==> src/rtl/vtg_pkg.sv <==
// Shared video timing types, default mode constants and total helpers.
// Consumed by video_timing_gen, vtg_delay_line and downstream pipe stages.
package vtg_pkg;

    localparam int X_ACTIVE_720 = 1280;
    localparam int HFP_720      = 110;
    localparam int HSW_720      = 40;
    localparam int HBP_720      = 220;
    localparam int Y_ACTIVE_720 = 720;
    localparam int VFP_720      = 5;
    localparam int VSW_720      = 5;
    localparam int VBP_720      = 20;

    localparam int X_ACTIVE_480 = 640;
    localparam int HFP_480      = 16;
    localparam int HSW_480      = 96;
    localparam int HBP_480      = 48;
    localparam int Y_ACTIVE_480 = 480;
    localparam int VFP_480      = 10;
    localparam int VSW_480      = 2;
    localparam int VBP_480      = 33;

    typedef struct packed {
        logic de;
        logic hsync;
        logic vsync;
        logic lineStart;
        logic frameStart;
    } vtg_sig_t;

    function automatic int h_total(int xa, int hfp, int hsw, int hbp);
        return xa + hfp + hsw + hbp;
    endfunction

    function automatic int v_total(int ya, int vfp, int vsw, int vbp);
        return ya + vfp + vsw + vbp;
    endfunction

endpackage

==> src/rtl/vtg_delay_line.sv <==
// Pixel-enable qualified shift register for the video timing bundle.
// Every stage resets to the supplied inactive value.
module vtg_delay_line
    import vtg_pkg::*;
#(
    parameter int       DEPTH = 2,
    parameter vtg_sig_t INIT  = '0
) (
    input  logic     clk,
    input  logic     reset,
    input  logic     en,
    input  vtg_sig_t d,
    output vtg_sig_t q
);

    vtg_sig_t stg [DEPTH];

    always_ff @(posedge clk) begin
        if (reset) begin
            for (int i = 0; i < DEPTH; i++) begin
                stg[i] <= INIT;
            end
        end else if (en) begin
            stg[0] <= d;
            for (int i = 1; i < DEPTH; i++) begin
                stg[i] <= stg[i-1];
            end
        end
    end

    assign q = stg[DEPTH-1];

endmodule

==> src/rtl/video_timing_gen.sv <==
// Pipe-0 raster counters with de/hsync/vsync and line/frame strobes.
// Define VTG_LOOKAHEAD_EN to delay the timing bundle LEAD pixels behind x/y.
module video_timing_gen
    import vtg_pkg::*;
#(
    parameter int X_ACTIVE = X_ACTIVE_720,
    parameter int HFP      = HFP_720,
    parameter int HSW      = HSW_720,
    parameter int HBP      = HBP_720,
    parameter int Y_ACTIVE = Y_ACTIVE_720,
    parameter int VFP      = VFP_720,
    parameter int VSW      = VSW_720,
    parameter int VBP      = VBP_720,
    parameter bit HS_POL   = 1'b1,
    parameter bit VS_POL   = 1'b1,
    parameter int CW       = 12,
    parameter int LEAD     = 2
) (
    input  logic          pixelInc,
    input  logic          reset,
    input  logic          pixelEn,
    output logic [CW-1:0] x,
    output logic [CW-1:0] y,
    output logic          de,
    output logic          hsync,
    output logic          vsync,
    output logic          lineStart,
    output logic          frameStart
);

    localparam int H_TOTAL = h_total(X_ACTIVE, HFP, HSW, HBP);
    localparam int V_TOTAL = v_total(Y_ACTIVE, VFP, VSW, VBP);

    localparam logic [CW-1:0] X_MAX  = CW'(H_TOTAL - 1);
    localparam logic [CW-1:0] Y_MAX  = CW'(V_TOTAL - 1);
    localparam logic [CW-1:0] X_ACT  = CW'(X_ACTIVE);
    localparam logic [CW-1:0] Y_ACT  = CW'(Y_ACTIVE);
    localparam logic [CW-1:0] HS_BEG = CW'(X_ACTIVE + HFP);
    localparam logic [CW-1:0] HS_END = CW'(X_ACTIVE + HFP + HSW);
    localparam logic [CW-1:0] VS_BEG = CW'(Y_ACTIVE + VFP);
    localparam logic [CW-1:0] VS_END = CW'(Y_ACTIVE + VFP + VSW);

    localparam vtg_sig_t IDLE = '{
        de:         1'b0,
        hsync:      ~HS_POL,
        vsync:      ~VS_POL,
        lineStart:  1'b0,
        frameStart: 1'b0
    };

    if (H_TOTAL > (1 << CW)) begin : g_chk_h
        $error("H_TOTAL does not fit in CW bits");
    end
    if (V_TOTAL > (1 << CW)) begin : g_chk_v
        $error("V_TOTAL does not fit in CW bits");
    end
    if (HBP < 1 || VBP < 1 || LEAD < 1) begin : g_chk_min
        $error("HBP, VBP and LEAD must be at least 1");
    end

    logic [CW-1:0] x_q, y_q;
    logic [CW-1:0] x_nxt, y_nxt;
    vtg_sig_t      sig_nxt, sig_q, sig_o;

    always_comb begin
        x_nxt = x_q + 1'b1;
        y_nxt = y_q;
        if (x_q == X_MAX) begin
            x_nxt = '0;
            y_nxt = (y_q == Y_MAX) ? '0 : y_q + 1'b1;
        end
    end

    // Decode from the next count so the bundle lines up with x/y.
    always_comb begin
        sig_nxt            = IDLE;
        sig_nxt.de         = (x_nxt < X_ACT) && (y_nxt < Y_ACT);
        sig_nxt.hsync      = (x_nxt >= HS_BEG && x_nxt < HS_END) ?
                             HS_POL : ~HS_POL;
        sig_nxt.vsync      = (y_nxt >= VS_BEG && y_nxt < VS_END) ?
                             VS_POL : ~VS_POL;
        sig_nxt.lineStart  = (x_nxt == '0);
        sig_nxt.frameStart = (x_nxt == '0) && (y_nxt == '0);
    end

    always_ff @(posedge pixelInc) begin
        if (reset) begin
            x_q   <= X_MAX;
            y_q   <= Y_MAX;
            sig_q <= IDLE;
        end else if (pixelEn) begin
            x_q   <= x_nxt;
            y_q   <= y_nxt;
            sig_q <= sig_nxt;
        end
    end

`ifdef VTG_LOOKAHEAD_EN
    vtg_delay_line #(
        .DEPTH (LEAD),
        .INIT  (IDLE)
    ) u_dly (
        .clk   (pixelInc),
        .reset (reset),
        .en    (pixelEn),
        .d     (sig_q),
        .q     (sig_o)
    );
`else
    assign sig_o = sig_q;
`endif

    assign x          = x_q;
    assign y          = y_q;
    assign de         = sig_o.de;
    assign hsync      = sig_o.hsync;
    assign vsync      = sig_o.vsync;
    assign lineStart  = sig_o.lineStart;
    assign frameStart = sig_o.frameStart;

endmodule

==> config.mk <==
export PLATFORM = ihp-sg13g2
export DESIGN_NAME = video_timing_gen
export DESIGN_NICKNAME = d
export VERILOG_FILES = /design/src/rtl/vtg_pkg.sv /design/src/rtl/vtg_delay_line.sv /design/src/rtl/video_timing_gen.sv
export SDC_FILE = /design/constraint.sdc
export NUM_CORES = 1
export LEC_CHECK = 0
export ABC_AREA = 1
export BUFFER_PORTS_ARGS = -buffer_cell sg13g2_buf_2
export CAP_MARGIN = 20
export CORE_MARGIN = 30
export CORE_UTILIZATION = 35
export DETAILED_ROUTE_END_ITERATION = 7
export GPL_TIMING_DRIVEN = 0
export SLEW_MARGIN = 20
export SYNTH_ARGS = -nofsm -noshare
export SYNTH_HDL_FRONTEND = slang
export SYNTH_SLANG_ARGS = --single-unit
==> constraint.sdc <==
create_clock -name pixelInc -period 2.3 [get_ports pixelInc]
set_clock_uncertainty 0.2 [all_clocks]
set_input_delay 0.46 -clock pixelInc [delete_from_list [all_inputs] [get_ports pixelInc]]
set_output_delay 0.46 -clock pixelInc [all_outputs]
set_load 0.02 [all_outputs]
==> impl_metrics.json <==
{
  "status": "complete, no violations",
  "synth_area_um2": 3638,
  "ant_nets": 0,
  "synth_flop_cell": "dfrbpq_1",
  "worstPathMaxFanout": 8,
  "fp.dieW_um": 162.0,
  "r2r_cells": 14,
  "antenna_cells_inserted": 0,
  "grt_pass1_vias": 2130,
  "wl_per_cell_um": 23.38,
  "mostFrequentLayoutCells": "45 x nand2_1, 35 x inv_1, 33 x a21oi_1",
  "fmax_mhz": 489.9,
  "synth_warnings": 1,
  "start_util": 0.3655,
  "antenna_found_initial": 0,
  "max_cap_violations": 0,
  "clk_pin_slew_ns": 0.04,
  "ir_drop_v": 0.002325,
  "multiInputGateArea_um2": 1934,
  "dp_hpwl_mm": 6.912,
  "setup_viol_count_final": 0,
  "min_period_ns": 2.041,
  "cts_made_buffers": 9,
  "mostFrequentLayoutCell": "nand2_1",
  "clk_path_buf_depth": 2,
  "routed-via-count": 2091,
  "hp-class": "flop to flop",
  "drc_errors": 0,
  "crit_type": "flop to flop",
  "drt-initial-drc-count": 134,
  "arrival_ns": 1.95,
  "fill_cells": 668,
  "fin_setup_tns_ns": 0,
  "final-seq-area_um2": 1421,
  "grt_max_degree": 9,
  "die_area_um2": 26230,
  "ys_seq_area_frac": 0.3905,
  "port_buffers": 30,
  "clock_latency_ns": 0.23,
  "dr.pass1.iters": 4,
  "hold_viol": 0,
  "synth_cells": 287,
  "hold_depth": 2,
  "fin_area_um2": 4311,
  "startpoint_type": "flop",
  "wl_mm": 8.511,
  "cts.repair.resized": 0,
  "area_growth_syn_to_layout_pct": 18.50,
  "synth.distinct_cells": 24,
  "crit_required_ns": 2.21,
  "tightest_slew_ns": 0.2296,
  "grtUsageTotal": 0.04477,
  "cts_tree": "done",
  "gp_congestion": 0.4806,
  "clock-root-buffer": "buf_4",
  "io_pins": 32,
  "synth_seq_cells": 29,
  "fanout_violations": 0,
  "viasPerCell": 5.745,
  "syn_avg_cell_area_um2": 12.68,
  "core_area_um2": 9954,
  "end_kind": "flop",
  "postCtsSetupBuffers": 0,
  "relSlewSlack": 0.9084,
  "drive_above_1_share": 0.1786,
  "leakage_nw": 362.4,
  "holdWs_ns": 0.1057,
  "cts.sinks": 29,
  "rsz0062_at_grt": "false",
  "fp-row-count": 26,
  "holdBufCountCts": 0,
  "gr-total-overflow": 0,
  "n_tap_cell": 0,
  "drv_slew": 0,
  "die_h_um": 162.0,
  "period_share": 0.8876,
  "htreeDepth": 3,
  "grt_pass1_wl_mm": 13.15,
  "p_per_area_nw_per_um2": 279.1,
  "place_area_um2": 4164,
  "nets": 366
}
==> per-stage QoR <==
step | setup WS [ns] | utilization | power, mW | std cells
floorplan | 0.5238 | - | 0.8631 | 315
global route | 0.06366 | 0.4331 | 1.259 | 364
global placement | 0.3017 | 0.4132 | 0.9238 | 345
CTS | 0.2393 | 0.4331 | 1.209 | 364
detailed placement | 0.2585 | 0.4183 | 0.9306 | 352
finish | 0.2586 | 0.4331 | 1.203 | 364
==> worst paths after layout <==
kind	start	end	slack, ns
setup reg to reg	x[6]	de	0.26
hold / removal	frameStart	frameStart	0.11
hold reg to reg	frameStart	frameStart	0.11
setup / recovery	x[6]	de	0.26
==> layer usage <==
| layer | up-vias | track usage | wire length (um) |
|---|---|---|---|
| Metal1 | 1096 | - | - |
| Metal2 | 938 | 0.1123 | 4465 |
| Metal3 | 57 | 0.07127 | 3789 |
| Metal4 | 0 | 0 | 256 |
| Metal5 | - | 0 | 0 |
==> cells in the mapped netlist, types with 5 or more instances <==
master / count / area (um2)
nand2_1: 45 / 326.6
nor3_1: 5 / 45.36
a21oi_1: 33 / 299.4
nand4_1: 12 / 130.6
inv_1: 32 / 174.2
buf_1: 8 / 58.06
o21ai_1: 32 / 290.3
nor2_1: 27 / 196.0
nand3_1: 11 / 99.79
xnor2_1: 6 / 87.09
nand2_2: 5 / 54.43
nor2b_1: 7 / 63.50
inv_2: 6 / 43.55
nor2_2: 6 / 65.32
dfrbpq_1: 29 / 1421
==> state kept, by name, indices dropped and copies added, names as in the netlist <==
signal and count:
lineStart 1, vsync 1, frameStart 1, x 12
y 12, de 1, hsync 1
==> power breakdown <==
part	switching, mW	internal [mW]	total, mW
Combinational	0.130	0.0725	0.203
Sequential	0.0262	0.695	0.721
Clock	0.133	0.147	0.280
Total	0.289	0.914	1.20
==> layout make-up <==
| class | count | area share |
|---|---|---|
| tie | 29 | 0.04882 |
| timing repair buffer | 37 | 0.07492 |
| sequential | 29 | 0.3295 |
| buffer | 8 | 0.01347 |
| inverter | 38 | 0.05051 |
| multi-input combinational | 211 | 0.4487 |
| clock buffer | 9 | 0.03030 |
| clock inverter | 3 | 0.003788 |
==> worst max-delay path: stages (launching register included) <==
cell	delay, ns
dfrbpq_1	0.28
nand2_2	0.09
inv_1	0.04
nand2_1	0.05
nor2_1	0.08
nand4_1	0.18
nor3_2	0.14
nand4_1	0.24
nor2_2	0.13
nand3_1	0.12
nand2_1	0.07
nand2_2	0.06
nor2b_2	0.08
nand3_1	0.08
a21oi_1	0.07
==> cells by family (layout without fill, tap and decap cells) <==
logic type,Yosys count,in the layout,synth area share
XOR/XNOR,6,6,0.02394
AO/OA/AOI/OAI,66,66,0.1656
other,1,29,0.001995
buffers and inverters,46,95,0.07581
AND/OR/NAND/NOR,139,139,0.3421
flip-flops,29,29,0.3905
Note: power is estimated with default switching activity, not from simulation.
